[src/rtl/if1_fetch_skid.sv]
`default_nettype none
// ============================================================================
// Module  : if1_fetch_skid
// Purpose : IF1 -> fetch-buffer skid FIFO with per-slot serialising-instruction
//           trim and front-end redirect FSM. Optional perf counters are built
//           when IF1_SKID_PERF_EN is defined.
// Revision: 1.0 - initial release
// ============================================================================
module if1_fetch_skid #(
  parameter int unsigned FETCH_W    = 2,
  parameter int unsigned SKID_DEPTH = 2,
  parameter logic [31:0] PC_RESET   = 32'h1c000000,
  parameter logic [31:0] INST_NOP   = 32'h03400000
) (
  input  logic                   clk,
  input  logic                   rstn,
  input  logic                   flush,
  input  logic                   in_valid,
  output logic                   in_ready,
  input  logic [31:0]            in_pc,
  input  logic [31:0]            in_pc_next,
  input  logic [32*FETCH_W-1:0]  in_inst,
  input  logic [31:0]            in_badv,
  input  logic [6:0]             in_excp,
  input  logic [1:0]             in_excp_flag,
  input  logic [FETCH_W-1:0]     in_serial,
  input  logic [2*FETCH_W-1:0]   in_serial_type,
  input  logic                   ex_serial_commit,
  input  logic                   cache_idle,
  input  logic                   csr_done,
  input  logic                   tlb_done,
  output logic                   out_valid,
  input  logic                   out_ready,
  output logic [31:0]            out_pc,
  output logic [31:0]            out_pc_next,
  output logic [32*FETCH_W-1:0]  out_inst,
  output logic [FETCH_W-1:0]     out_mask,
  output logic [31:0]            out_badv,
  output logic [6:0]             out_excp,
  output logic [1:0]             out_excp_flag,
  output logic                   redirect_valid,
  output logic [31:0]            redirect_pc,
`ifdef IF1_SKID_PERF_EN
  output logic [31:0]            perf_stall_cnt,
  output logic [31:0]            perf_serial_cnt,
`endif
  output logic                   flush_front
);

  localparam int unsigned PTR_W = (SKID_DEPTH > 1) ? $clog2(SKID_DEPTH) : 1;
  localparam int unsigned CNT_W = PTR_W + 1;

  typedef enum logic [2:0] {
    S_IDLE     = 3'd0,
    S_W_IBAR   = 3'd1,
    S_W_CACHE  = 3'd2,
    S_W_CSR    = 3'd3,
    S_W_CSR_OK = 3'd4,
    S_W_TLB    = 3'd5,
    S_W_TLB_OK = 3'd6
  } state_t;

  state_t                r_state;
  logic                  r_redirect_valid;
  logic                  r_flush_front;
  logic [31:0]           r_redirect_pc;

  logic [PTR_W-1:0]      r_wr_ptr;
  logic [PTR_W-1:0]      r_rd_ptr;
  logic [CNT_W-1:0]      r_count;

  logic [31:0]           r_pc       [SKID_DEPTH];
  logic [31:0]           r_pc_next  [SKID_DEPTH];
  logic [32*FETCH_W-1:0] r_inst     [SKID_DEPTH];
  logic [FETCH_W-1:0]    r_mask     [SKID_DEPTH];
  logic [31:0]           r_badv     [SKID_DEPTH];
  logic [6:0]            r_excp     [SKID_DEPTH];
  logic [1:0]            r_excp_flag[SKID_DEPTH];

  logic                  w_head_valid;
  logic                  w_push;
  logic                  w_pop;
  logic                  w_trim;
  logic                  w_found;
  logic [2:0]            w_k;
  logic [1:0]            w_trim_type;
  logic [31:0]           w_trim_pc;
  logic [FETCH_W-1:0]    w_push_mask;
  logic [32*FETCH_W-1:0] w_push_inst;
  logic [31:0]           w_push_pc_next;

  assign w_head_valid = (r_count != '0);
  assign in_ready     = (r_count < CNT_W'(SKID_DEPTH)) && (r_state == S_IDLE);
  assign w_push       = in_valid && in_ready;
  assign w_pop        = w_head_valid && out_ready;

  // An exception-carrying packet is never trimmed; the fault takes priority.
  assign w_trim = (in_excp_flag == 2'b00) && (|in_serial);

  always_comb begin
    w_found     = 1'b0;
    w_k         = 3'd0;
    w_trim_type = 2'd0;
    for (int i = 0; i < int'(FETCH_W); i++) begin
      if (!w_found && in_serial[i]) begin
        w_found     = 1'b1;
        w_k         = 3'(i);
        w_trim_type = in_serial_type[2*i +: 2];
      end
    end
  end

  assign w_trim_pc = in_pc + {27'd0, w_k + 3'd1, 2'b00};

  always_comb begin
    w_push_mask    = '1;
    w_push_inst    = in_inst;
    w_push_pc_next = in_pc_next;
    if (w_trim) begin
      w_push_pc_next = w_trim_pc;
      for (int i = 0; i < int'(FETCH_W); i++) begin
        if (3'(i) > w_k) begin
          w_push_mask[i]         = 1'b0;
          w_push_inst[32*i +: 32] = INST_NOP;
        end
      end
    end
  end

  always_ff @(posedge clk) begin
    if (!rstn || flush) begin
      r_wr_ptr <= '0;
      r_rd_ptr <= '0;
      r_count  <= '0;
    end else begin
      if (w_push) r_wr_ptr <= r_wr_ptr + 1'b1;
      if (w_pop)  r_rd_ptr <= r_rd_ptr + 1'b1;
      case ({w_push, w_pop})
        2'b10:   r_count <= r_count + 1'b1;
        2'b01:   r_count <= r_count - 1'b1;
        default: r_count <= r_count;
      endcase
    end
  end

  // Payload storage needs no reset: occupancy alone decides what is visible.
  always_ff @(posedge clk) begin
    if (rstn && !flush && w_push) begin
      r_pc[r_wr_ptr]        <= in_pc;
      r_pc_next[r_wr_ptr]   <= w_push_pc_next;
      r_inst[r_wr_ptr]      <= w_push_inst;
      r_mask[r_wr_ptr]      <= w_push_mask;
      r_badv[r_wr_ptr]      <= in_badv;
      r_excp[r_wr_ptr]      <= in_excp;
      r_excp_flag[r_wr_ptr] <= in_excp_flag;
    end
  end

  assign out_valid     = w_head_valid;
  assign out_pc        = w_head_valid ? r_pc[r_rd_ptr]        : PC_RESET;
  assign out_pc_next   = w_head_valid ? r_pc_next[r_rd_ptr]   : PC_RESET + 32'd4;
  assign out_inst      = w_head_valid ? r_inst[r_rd_ptr]      : {FETCH_W{INST_NOP}};
  assign out_mask      = w_head_valid ? r_mask[r_rd_ptr]      : '0;
  assign out_badv      = w_head_valid ? r_badv[r_rd_ptr]      : 32'd0;
  assign out_excp      = w_head_valid ? r_excp[r_rd_ptr]      : 7'd0;
  assign out_excp_flag = w_head_valid ? r_excp_flag[r_rd_ptr] : 2'd0;

  always_ff @(posedge clk) begin
    if (!rstn || flush) begin
      r_state          <= S_IDLE;
      r_redirect_valid <= 1'b0;
      r_flush_front    <= 1'b0;
      r_redirect_pc    <= PC_RESET;
    end else begin
      case (r_state)
        S_IDLE: begin
          if (w_push && w_trim) begin
            r_redirect_pc    <= w_trim_pc;
            r_redirect_valid <= 1'b1;
            r_flush_front    <= 1'b1;
            // Unknown type 3 is handled as ibar: full serialisation is the safe choice.
            case (w_trim_type)
              2'd1:    r_state <= S_W_CSR;
              2'd2:    r_state <= S_W_TLB;
              default: r_state <= S_W_IBAR;
            endcase
          end
        end
        S_W_IBAR: begin
          if (ex_serial_commit) begin
            r_state       <= S_W_CACHE;
            r_flush_front <= 1'b0;
          end
        end
        S_W_CACHE: begin
          if (cache_idle) begin
            r_state          <= S_IDLE;
            r_redirect_valid <= 1'b0;
          end
        end
        S_W_CSR: begin
          if (ex_serial_commit) begin
            r_state       <= S_W_CSR_OK;
            r_flush_front <= 1'b0;
          end
        end
        S_W_CSR_OK: begin
          if (csr_done) begin
            r_state          <= S_IDLE;
            r_redirect_valid <= 1'b0;
          end
        end
        S_W_TLB: begin
          if (ex_serial_commit) begin
            r_state       <= S_W_TLB_OK;
            r_flush_front <= 1'b0;
          end
        end
        S_W_TLB_OK: begin
          if (tlb_done) begin
            r_state          <= S_IDLE;
            r_redirect_valid <= 1'b0;
          end
        end
        default: begin
          r_state          <= S_IDLE;
          r_redirect_valid <= 1'b0;
          r_flush_front    <= 1'b0;
        end
      endcase
    end
  end

  assign redirect_valid = r_redirect_valid;
  assign redirect_pc    = r_redirect_pc;
  assign flush_front    = r_flush_front;

`ifdef IF1_SKID_PERF_EN
  logic [31:0] r_perf_stall_cnt;
  logic [31:0] r_perf_serial_cnt;

  always_ff @(posedge clk) begin
    if (!rstn) begin
      r_perf_stall_cnt  <= 32'd0;
      r_perf_serial_cnt <= 32'd0;
    end else begin
      if (in_valid && !in_ready && (r_perf_stall_cnt != 32'hffffffff))
        r_perf_stall_cnt <= r_perf_stall_cnt + 32'd1;
      if (w_push && w_trim && !flush && (r_perf_serial_cnt != 32'hffffffff))
        r_perf_serial_cnt <= r_perf_serial_cnt + 32'd1;
    end
  end

  assign perf_stall_cnt  = r_perf_stall_cnt;
  assign perf_serial_cnt = r_perf_serial_cnt;
`endif

endmodule
`default_nettype wire

[config.mk]
export PLATFORM = ihp-sg13g2
export DESIGN_NAME = if1_fetch_skid
export DESIGN_NICKNAME = d
export VERILOG_FILES = /design/src/rtl/if1_fetch_skid.sv
export SDC_FILE = /design/constraint.sdc
export NUM_CORES = 1
export LEC_CHECK = 0
export BUFFER_PORTS_ARGS = -buffer_cell sg13g2_buf_2
export CORE_MARGIN = 20
export CORE_UTILIZATION = 40
export CTS_CLUSTER_SIZE = 5
export DETAILED_ROUTE_END_ITERATION = 7
export GPL_TIMING_DRIVEN = 0
export REMOVE_ABC_BUFFERS = 1
export SETUP_SLACK_MARGIN = 0.5
export SLEW_MARGIN = 10
export SYNTH_ARGS = -nofsm -noshare
export SYNTH_HDL_FRONTEND = slang
export SYNTH_SLANG_ARGS = --single-unit
[constraint.sdc]
create_clock -name clk -period 1.71 [get_ports clk]
set_input_delay 0.342 -clock clk [delete_from_list [all_inputs] [get_ports clk]]
set_output_delay 0.342 -clock clk [all_outputs]
set_load 0.02 [all_outputs]
==> metrics.yaml, run 1 <==
run_status:
  status: "complete, but fails checks"
  violations: "max-fanout violations"
detailed_routing:
  drt_iter0_markers: 954
  firstDrtPassIters: 5
  dr_total_vias: 17500
  wl_per_cell_um: 33.2
  drc: 0
  avgViaCountPerCell: 5.76
  ant_nets: 0
  wl_um: 101000
setup_path:
  cp_data_arrival_time_ps: 1270
  timing.rr.end: "r_pc_next[1][30]"
  critPathBufInv: 5
  cpPeakStageDelay_ps: 220
  crit_required_ps: 1370
  crit_chain: "buf_8 -> buf_16 -> buf_8 -> buf_8 -> nand2_1 -> a21oi_2 -> buf_8"
  cp-start-kind: "register"
  crit_type: "register to output pin"
  end_kind: "output pin"
  r2r_slack_ps: 130
  path_max_fanout: 8
  timing.critical_path.mode_cell: "buf_8"
  r2r-start: "r_count[1]"
  critPathSlowestCell: "dfrbpq_2"
  cp_top_family: "buffers and inverters"
  reg2reg_depth: 12
timing:
  setup_viol: 0
  timing.final.crit_share_pct: 94.2
  drv_fanout: 1
  finalHoldViolations: 0
  fin_crit_ps: 1610
  drv_slew: 0
  slew_headroom_pct: 87.2
  fmax_ghz: 0.621
  whs_ps: 189
  clock_skew_ps: 16.3
  tightest_slew_ps: 320
  rsz0062_at_grt: "true"
cells_and_area:
  design_area_um2: 55300
  nNetsFinal: 3227
  final_util_pct: 62.8
  syn_to_final_growth_pct: 54.7
  n_antenna_cell: 0
  drive_gt1_share_pct: 30.0
  nFillCells: 4159
power:
  cellLeakagePower_nw: 2650
  p_per_area_nw_per_um2: 556
  irDropWorstVdd_mv: 13.9
global_route:
  grt_pass1_vias: 17800
  antenna_found_initial: 0
  grt_pass1_wl_um: 141000
  grt_max_degree: 17
  grt_usage_pct: 10.9
  grt_overflow_total: 0
clocking:
  clk_latency_ps: 340
  clock_sinks: 382
  cts_tree: "done"
  clk_pin_slew_ps: 20
  cts_buffers: 94
  clk_path_buf_depth: 3
  cts_max_level: 4
  clockRootBuffer: "buf_16"
placed_design:
  post_dp_cell_area_um2: 41300
  port-buffer-count: 390
  dpl.hpwl_um: 74000
  gp_congestion: 0.579
worst_hold_path:
  hold_path_class: "primary input to register"
  whs_endpoint: "r_inst[1][45]"
  min_path_cells: 3
  min_from: "in_inst[45]"
floorplanning:
  core.rowCount: 78
  die_area_um2: 115000
  core_area_um2: 88000
  io-pin-count: 391
  die_h_um: 339
  start_util_pct: 40.6
  taps: 0
  die_width_um: 339
logic_synthesis:
  synth_seq_cells: 382
  synth_ff_type: "dfrbpq_1"
  synth.avg_cell_area_um2: 18.0
  syn_inst: 1981
  synth_seq_area_share_pct: 52.4
  netlist_area_um2: 35700
  ys_warn_count: 1
  synth_cell_types: 35
job:
  cap_violations: 0
[tightest hold or removal path, stage by stage]
cell and delay [ps]:
buf_2 60, nand2_1 50, o21ai_1 50
[report_power, final]
part           switching (mW)  internal (mW)  total, mW
sequential              0.706           14.8       15.5
clock                    3.35           8.25       11.6
combinational            1.65           1.99       3.64
total                    5.70           25.0       30.7
[cell usage in the layout (no fill, tap or decap), types with 5 or more instances in the layout]
cell / instances
tiehi: 382
dfrbpq_1: 377
buf_2: 340
nand2_1: 293
buf_16: 219
mux2_1: 218
buf_8: 185
nand2b_1: 177
o21ai_1: 131
a21oi_1: 130
buf_1: 117
a21oi_2: 89
nand3_1: 78
nand4_1: 55
nor2_1: 32
nand2_2: 31
and3_1: 27
buf_4: 26
or4_1: 21
nor3_1: 20
xor2_1: 16
inv_1: 11
and2_1: 9
nor2_2: 7
or2_1: 7
xnor2_1: 7
nor4_2: 6
a22oi_1: 5
dfrbpq_2: 5
[worst max path at each step]
stage,cells after the start,startpoint,slack (ps),end
final,7,register,100,out_pc[3]
after global routing,8,register,-40,out_pc[9]
after CTS,7,register,70,out_badv[28]
after detailed placement,12,flush,-1200,r_badv[0][9]
after global placement,5,flush,-10490,r_pc_next[1][29]
after floorplan,4,flush,-4900,r_pc_next[1][29]
[registers in the layout, indices dropped and copies added, names as in the netlist, named ones only]
signal          count
flush_front         1
r_badv             64
r_count             2
r_excp             14
r_excp_flag         4
r_inst            128
r_mask              2
r_pc               64
r_pc_next          64
r_rd_ptr            1
r_state             3
r_wr_ptr            1
redirect_pc        32
redirect_valid      1
[layout make-up]
cell class / count / area (um^2) / area share (%)
Timing Repair Buffer: 789 / 14200 / 25.7
Inverter: 12 / 78.0 / 0.141
Sequential cell: 382 / 18700 / 33.9
Tie cell: 382 / 2770 / 5.02
Multi-Input combinational cell: 1382 / 15100 / 27.3
Clock buffer: 98 / 4420 / 8.00
[metrics by stage]
stage	worst slack, ps	power [mW]	std cells	TNS, ps
CTS	72.6	30.3	2986	0
global placement	-10490	18.5	2548	-3623280
global route	-43.5	31.6	3045	-163
finish	99.8	30.7	3045	0
detailed placement	-1200	18.2	2791	-254180
floorplan	-4900	17.3	2158	-1644520
[cell families (layout without fill, tap and decap cells)]
group / count (synthesis) / after routing / share of synthesized area [%]
other cells: 1 / 382 / 0.0203
buf+inv: 216 / 899 / 7.07
mux: 218 / 218 / 11.1
compound gates: 362 / 362 / 9.32
simple gates: 779 / 779 / 19.2
flops: 382 / 382 / 52.4
xor+xnor: 23 / 23 / 0.935
[repair_timing]
| action | 4_1_cts | 5_1_grt |
|---|---|---|
| hold buffers | 0 | 0 |
| pin swaps | 51 | 102 |
| gates resized for setup | 568 | 398 |
| setup buffers | 97 | 59 |
| endpoints found under the setup margin | 552 | 549 |
| cloned | 0 | 0 |
[Yosys cell counts (2+ instances only)]
cell / count / share of area [%]
nor4_1: 2 / 0.061
dfrbpq_1: 382 / 52
a21o_1: 4 / 0.14
nor3_1: 23 / 0.58
nand2_1: 323 / 6.6
inv_1: 12 / 0.18
a21oi_1: 218 / 5.5
and3_1: 27 / 0.96
nor4_2: 6 / 0.37
buf_8: 37 / 2.4
a221oi_1: 3 / 0.12
nand3_1: 78 / 2.0
nor2_2: 5 / 0.15
and4_1: 2 / 0.081
nand4_1: 55 / 1.7
xnor2_1: 7 / 0.28
nor2_1: 34 / 0.69
nand3b_1: 3 / 0.11
buf_4: 44 / 1.8
xor2_1: 16 / 0.65
buf_1: 92 / 1.9
buf_2: 31 / 0.79
and2_1: 9 / 0.23
mux2_1: 218 / 11
nand2b_1: 177 / 4.5
a22oi_1: 5 / 0.15
nor2b_1: 4 / 0.10
or4_1: 21 / 0.85
o21ai_1: 131 / 3.3
or2_1: 7 / 0.18
[routing by layer]
metal	GRT usage, %	vias to the layer above	wire (um)
Metal5	0	-	191
Metal4	0.601	11	3800
Metal3	17.4	474	43300
Metal2	26.5	8172	53700
Metal1	-	8875	-
Power figures use the tool's default switching activity.
==> run 2: changes to the inputs <==
--- a/config.mk
+++ b/config.mk
@@ -12,7 +12,6 @@
 export DETAILED_ROUTE_END_ITERATION = 7
 export GPL_TIMING_DRIVEN = 0
 export REMOVE_ABC_BUFFERS = 1
-export SETUP_SLACK_MARGIN = 0.5
 export SLEW_MARGIN = 10
 export SYNTH_ARGS = -nofsm -noshare
 export SYNTH_HDL_FRONTEND = slang
==> metrics.yaml, run 2 (same netlist as run 1, synthesis figures left out) <==
run_status:
  status: "complete, but fails checks"  # unchanged
  violations: "max-fanout violations, negative setup slack"  # was max-fanout violations
detailed_routing:
  wl_metal2_um: 50500  # was 53700 um
  wl_per_cell_um: 33.0  # was 33.2 um
  firstDrtPassIters: 4  # was 5
  drt_iter0_markers: 1040  # was 954
  wl_um: 96300  # was 101000 um
  drc: 0  # unchanged
  dr_wl_metal3_um: 42800  # was 43300 um
  dr_total_vias: 16900  # was 17500
  wl_metal4_um: 3090  # was 3800 um
  ant_nets: 0  # unchanged
  avgViaCountPerCell: 5.80  # was 5.76
floorplanning:
  die_width_um: 339  # unchanged
  io-pin-count: 391  # unchanged
  die_h_um: 339  # unchanged
  core_area_um2: 88000  # unchanged
  taps: 0  # unchanged
  core.rowCount: 78  # unchanged
  start_util_pct: 40.6  # unchanged
  die_area_um2: 115000  # unchanged
timing:
  fmax_ghz: 0.569  # was 0.621 GHz
  clock_skew_ps: 23.0  # was 16.3 ps
  drv_slew: 0  # unchanged
  finalHoldViolations: 0  # unchanged
  rsz0062_at_grt: "true"  # unchanged
  timing.setup.tns_ps: -633  # was 0 ps
  fin_crit_ps: 1760  # was 1610 ps
  drv_fanout: 1  # unchanged
  timing.final.crit_share_pct: 103  # was 94.2%
  tightest_slew_ps: 319  # was 320 ps
  setup_viol: 16  # was 0
  worst_slack_ps: -47.6  # was 99.8 ps
  slew_headroom_pct: 87.3  # was 87.2%
cells_and_area:
  regMostFlops: "r_inst"  # unchanged
  largest_register_ffs: 128  # unchanged
  n_antenna_cell: 0  # unchanged
  seq_area_um2: 18700  # about the same
  drive_gt1_share_pct: 27.6  # was 30.0%
  design_area_um2: 50000  # was 55300 um^2
  nNetsFinal: 3098  # was 3227
  final_common_cell: "tiehi"  # unchanged
  syn_to_final_growth_pct: 40.1  # was 54.7%
  layout_common_cells: "tiehi (382), dfrbpq_1 (378), buf_2 (357)"  # was tiehi (382), dfrbpq_1 (377), buf_2 (340)
  multi_input_area_um2: 15100  # about the same
  nFillCells: 4584  # was 4159
clocking:
  cts_buffers: 94  # unchanged
  clk_pin_slew_ps: 20  # about the same
  clk_latency_ps: 340  # about the same
  cts_tree: "done"  # unchanged
  clockRootBuffer: "buf_16"  # unchanged
  clk_path_buf_depth: 3  # unchanged
  clock_sinks: 382  # unchanged
  cts_max_level: 4  # unchanged
global_route:
  grt_pass1_vias: 17200  # was 17800
  grt_usage_pct: 10.5  # was 10.9%
  grt_pass1_wl_um: 137000  # was 141000 um
  grt_overflow_total: 0  # unchanged
  antenna_found_initial: 0  # unchanged
  grt_max_degree: 17  # unchanged
setup_path:
  crit_type: "primary input to register"  # was register to output pin
  path_max_fanout: 8  # unchanged
  cp_data_arrival_time_ps: 1990  # was 1270 ps
  r2r_slack_ps: 30  # was 130 ps
  cp-start-kind: "primary input"  # was register
  crit_required_ps: 1940  # was 1370 ps
  end_kind: "register"  # was output pin
placed_design:
  dp_slack_ps: -1200  # unchanged
  post_dp_cell_area_um2: 41300  # unchanged
  gp_congestion: 0.579  # unchanged
  port-buffer-count: 390  # unchanged
  dpl.hpwl_um: 74000  # unchanged
power:
  cellLeakagePower_nw: 2820  # was 2650 nW
  p_per_area_nw_per_um2: 605  # was 556 nW/um^2
  irDropWorstVdd_mv: 9.94  # was 13.9 mV
worst_hold_path:
  hold_path_class: "primary input to register"  # unchanged
job:
  cap_violations: 0  # unchanged
run 2: cell count changes in the layout (fill, tap and decap cells not counted), moves of 3 or more:
cell     before  now
a21oi_1     130  122
a21oi_2      89   97
buf_1       117   98
buf_16      219  124
buf_2       340  357
buf_4        26   47
buf_8       185  132
nand2_1     293  298
nand2_2      31   26
nor3_1       20   23
nor3_2        4    1
run 2: metal layers:
layer	part of all wire (%)	track usage (%)	up-vias
Metal1	-	-	8587
Metal5	0	0	-
Metal3	44	17.2	432
Metal4	3.2	0.205	0
Metal2	52	25.4	7907
run 2: final timing paths:
| path | cells past startpoint | startpoint | end |
|---|---|---|---|
| worst max register to register | 8 | r_state[0] | r_badv[1][3] |
| worst min register to register | 2 | r_inst[1][53] | r_inst[1][53] |
| worst min-delay path | 3 | in_inst[45] | r_inst[1][45] |
| worst max-delay path | 12 | flush | r_badv[1][3] |
run 2: critical path, stage by stage:
cell	delay [ps]
buf_2	60
nand2b_1	110
buf_4	120
buf_4	110
buf_4	110
nor4_2	170
buf_8	130
buf_1	70
buf_2	130
buf_4	160
buf_1	260
mux2_1	220
run 2: what timing repair did:
item | CTS | global route
hold buffers | 0 | 0
endpoints found under the setup margin | 506 | 300
resized for setup | 245 | 357
pin swaps | 12 | 96
setup buffers | 12 | 17
run 2: stage by stage:
stage	cells	total power [mW]	utilization, %	hold WS (ps)
finish	2916	30.3	56.8	181
global route	2916	31.2	56.8	9.71
CTS	2900	29.9	53.2	98.9
detailed placement	2791	18.2	46.9	276
global placement	2548	18.5	44.9	271
floorplan	2158	17.3	-	263
run 2: layout make-up:
type	instances	share of cell area (%)
Sequential cell	382	37.4
Multi-Input combinational cell	1382	30.2
Timing Repair Buffer	660	17.9
Clock buffer	98	8.84
Tie cell	382	5.54
Inverter	12	0.156
run 2: report_power, final:
part / internal (mW) / total [mW] / switching [mW]
sequential: 14.8 / 15.5 / 0.686
clock: 8.25 / 11.6 / 3.34
combinational: 1.65 / 3.21 / 1.56
total: 24.7 / 30.3 / 5.58
==> run 3: changes to the inputs <==
--- a/config.mk
+++ b/config.mk
@@ -10,7 +10,7 @@
 export CORE_UTILIZATION = 40
 export CTS_CLUSTER_SIZE = 5
 export DETAILED_ROUTE_END_ITERATION = 7
-export GPL_TIMING_DRIVEN = 0
+export GPL_TIMING_DRIVEN = 1
 export REMOVE_ABC_BUFFERS = 1
 export SLEW_MARGIN = 10
 export SYNTH_ARGS = -nofsm -noshare
==> metrics.yaml, run 3 (same netlist as run 1, synthesis figures left out) <==
cells_and_area:
  n_antenna_cell: 0  # unchanged
  largest_register_ffs: 128  # unchanged
  drive_gt1_share_pct: 22.6  # was 27.6%
  final_util_pct: 53.6  # was 56.8%
  nNetsFinal: 3128  # was 3098
  layout_common_cells: "buf_2 (459), tiehi (382), dfrbpq_1 (379)"  # was tiehi (382), dfrbpq_1 (378), buf_2 (357)
  fin_cells: 2946  # was 2916
  final_common_cell: "buf_2"  # was tiehi
  syn_to_final_growth_pct: 32.1  # was 40.1%
  regMostFlops: "r_inst"  # unchanged
setup_path:
  reg2reg_depth: 7  # was 8
  cp_num_cells: 6  # was 12
  cp_data_arrival_time_ps: 1290  # was 1990 ps
  cp_top_family: "buffers and inverters"  # unchanged
  end_kind: "output pin"  # was register
  cpPeakStageDelay_ps: 210  # was 260 ps
  timing.rr.end: "r_pc_next[1][16]"  # was r_badv[1][3]
  crit_end: "out_pc_next[21]"  # was r_badv[1][3]
  critPathSlowestCell: "dfrbpq_2"  # was buf_1
  r2r_slack_ps: 140  # was 30 ps
  path_max_fanout: 7  # was 8
  cp-start-kind: "register"  # was primary input
  crit_chain: "nor2_2 -> buf_1 -> buf_2 -> buf_1 -> a21oi_1 -> buf_2"  # was buf_2 -> nand2b_1 -> buf_4 -> buf_4 -> buf_4 -> nor4_2 -> buf_8 -> buf_1 -> buf_2 -> buf_4 -> buf_1 -> mux2_1
  startpoint: "r_count[1]"  # was flush
  crit_required_ps: 1370  # was 1940 ps
  r2r-start: "r_state[1]"  # was r_state[0]
  critPathBufInv: 4  # was 9
  crit_type: "register to output pin"  # was primary input to register
worst_hold_path:
  hold_path_class: "primary input to register"  # unchanged
detailed_routing:
  dr_total_vias: 16600  # was 16900
  wl_um: 88100  # was 96300 um
  wl_per_cell_um: 29.9  # was 33.0 um
  ant_nets: 0  # unchanged
  firstDrtPassIters: 5  # was 4
  avgViaCountPerCell: 5.64  # was 5.80
  drc: 0  # unchanged
  drt_iter0_markers: 817  # was 1040
clocking:
  clk_pin_slew_ps: 20  # about the same
  hold_buffers: 0  # unchanged
  clock_sinks: 382  # unchanged
  cts_tree: "done"  # unchanged
  cts_buffers: 94  # unchanged
  clk_path_buf_depth: 3  # unchanged
  clk_latency_ps: 330  # was 340 ps
  cts_max_level: 4  # unchanged
  clockRootBuffer: "buf_16"  # unchanged
timing:
  fin_crit_ps: 1630  # was 1760 ps
  drv_slew: 0  # unchanged
  whs_ps: 201  # was 181 ps
  finalHoldViolations: 0  # unchanged
  timing.setup.tns_ps: 0  # was -633 ps
  timing.final.crit_share_pct: 95.2  # was 103%
  fmax_ghz: 0.614  # was 0.569 GHz
  rsz0062_at_grt: "true"  # unchanged
  slew_headroom_pct: 86.8  # was 87.3%
  clock_skew_ps: 5.57  # was 23.0 ps
  tightest_slew_ps: 330  # was 319 ps
  worst_slack_ps: 82.3  # was -47.6 ps
  drv_fanout: 1  # unchanged
  setup_viol: 0  # was 16
floorplanning:
  die_h_um: 339  # unchanged
  taps: 0  # unchanged
  core_area_um2: 88000  # unchanged
  io-pin-count: 391  # unchanged
  start_util_pct: 40.6  # unchanged
  die_area_um2: 115000  # unchanged
  core.rowCount: 78  # unchanged
  die_width_um: 339  # unchanged
power:
  p_switching_mw: 5.46  # was 5.58 mW
  cellLeakagePower_nw: 2900  # was 2820 nW
  pwr-share-comb_pct: 9.4  # was 10.6%
  irDropWorstVdd_mv: 19.4  # was 9.94 mV
  intPower_mw: 24.5  # was 24.7 mW
  power_switching_share_pct: 18.3  # was 18.4%
  p_clk_share_pct: 38.9  # was 38.3%
  p_per_area_nw_per_um2: 634  # was 605 nW/um^2
  p_seq_share_pct: 51.7  # was 51.1%
job:
  cap_violations: 0  # unchanged
global_route:
  antenna_found_initial: 0  # unchanged
  grt_pass1_wl_um: 131000  # was 137000 um
  grt_overflow_total: 0  # unchanged
  grt_max_degree: 17  # unchanged
  grt_usage_pct: 9.87  # was 10.5%
  grt_pass1_vias: 17500  # was 17200
placed_design:
  dpl.cell_count: 2845  # was 2791
  gp_congestion: 0.578  # was 0.579
  dp_slack_ps: -235  # was -1200 ps
  dpl.hpwl_um: 69300  # was 74000 um
  port-buffer-count: 390  # unchanged
run_status:
  violations: "max-fanout violations"  # was max-fanout violations, negative setup slack
  status: "complete, but fails checks"  # unchanged
run 3: changes by cell type in the layout (fill, tap and decap cells not counted), sizes merged:
| cell | before | now |
|---|---|---|
| buf | 758 | 788 |
run 3: cell type report:
cell class / count / area [um^2]
fill: 4787 / 40800
sequential: 382 / 18700
multi-input combinational: 1382 / 14600
timing repair buffer: 690 / 6590
clock buffer: 98 / 4420
tie: 382 / 2770
inverter: 12 / 67.1
run 3: layer usage:
metal / up-vias / routed length (um) / GRT usage, %
Metal1: 8635 / - / -
Metal2: 7630 / 44700 / 23.2
Metal3: 342 / 41300 / 16.8
Metal4: 4 / 2060 / 0.0844
Metal5: - / 8 / 0
run 3: worst min-delay path by stage:
stage | startpoint | end | slack (ps) | depth (start not counted)
floorplan | r_inst[1][32] | r_inst[1][32] | 260 | 2
CTS | in_badv[25] | r_badv[0][25] | 140 | 2
global placement | r_inst[0][40] | r_inst[0][40] | 270 | 2
finish | in_inst[42] | r_inst[0][42] | 200 | 3
global route | in_badv[5] | r_badv[0][5] | 140 | 2
detailed placement | r_inst[1][40] | r_inst[1][40] | 280 | 2
run 3: power by group through the flow:
stage | registers, mW | logic (mW) | clock network, mW
after detailed placement | 15.6 | 2.72 | 0
after global placement | 15.5 | 2.64 | 0
after global routing | 15.6 | 3.13 | 12.1
final | 15.5 | 2.81 | 11.6
after CTS | 15.5 | 2.77 | 11.7
after floorplan | 15.3 | 2.02 | 0
run 3: worst min-delay path, cell delays in order:
cell and delay, ps:
buf_2 60, nand2_1 40, o21ai_1 50
run 3: repair_timing:
| item | 4_1_cts | 5_1_grt |
|---|---|---|
| setup buffers | 3 | 0 |
| gates cloned | 0 | 0 |
| endpoints found under the setup margin | 171 | 140 |
| resized for setup | 39 | 61 |
| pin swaps | 1 | 0 |
run 3: stage by stage:
| stage | instance area, um^2 | power, mW |
|---|---|---|
| 3_3_place_gp | 42300 | 18.1 |
| 2_1_floorplan | 36000 | 17.3 |
| 4_1_cts | 46900 | 30.0 |
| 3_5_place_dp | 42300 | 18.3 |
| 5_1_grt | 47200 | 30.9 |
| 6_report | 47200 | 29.9 |
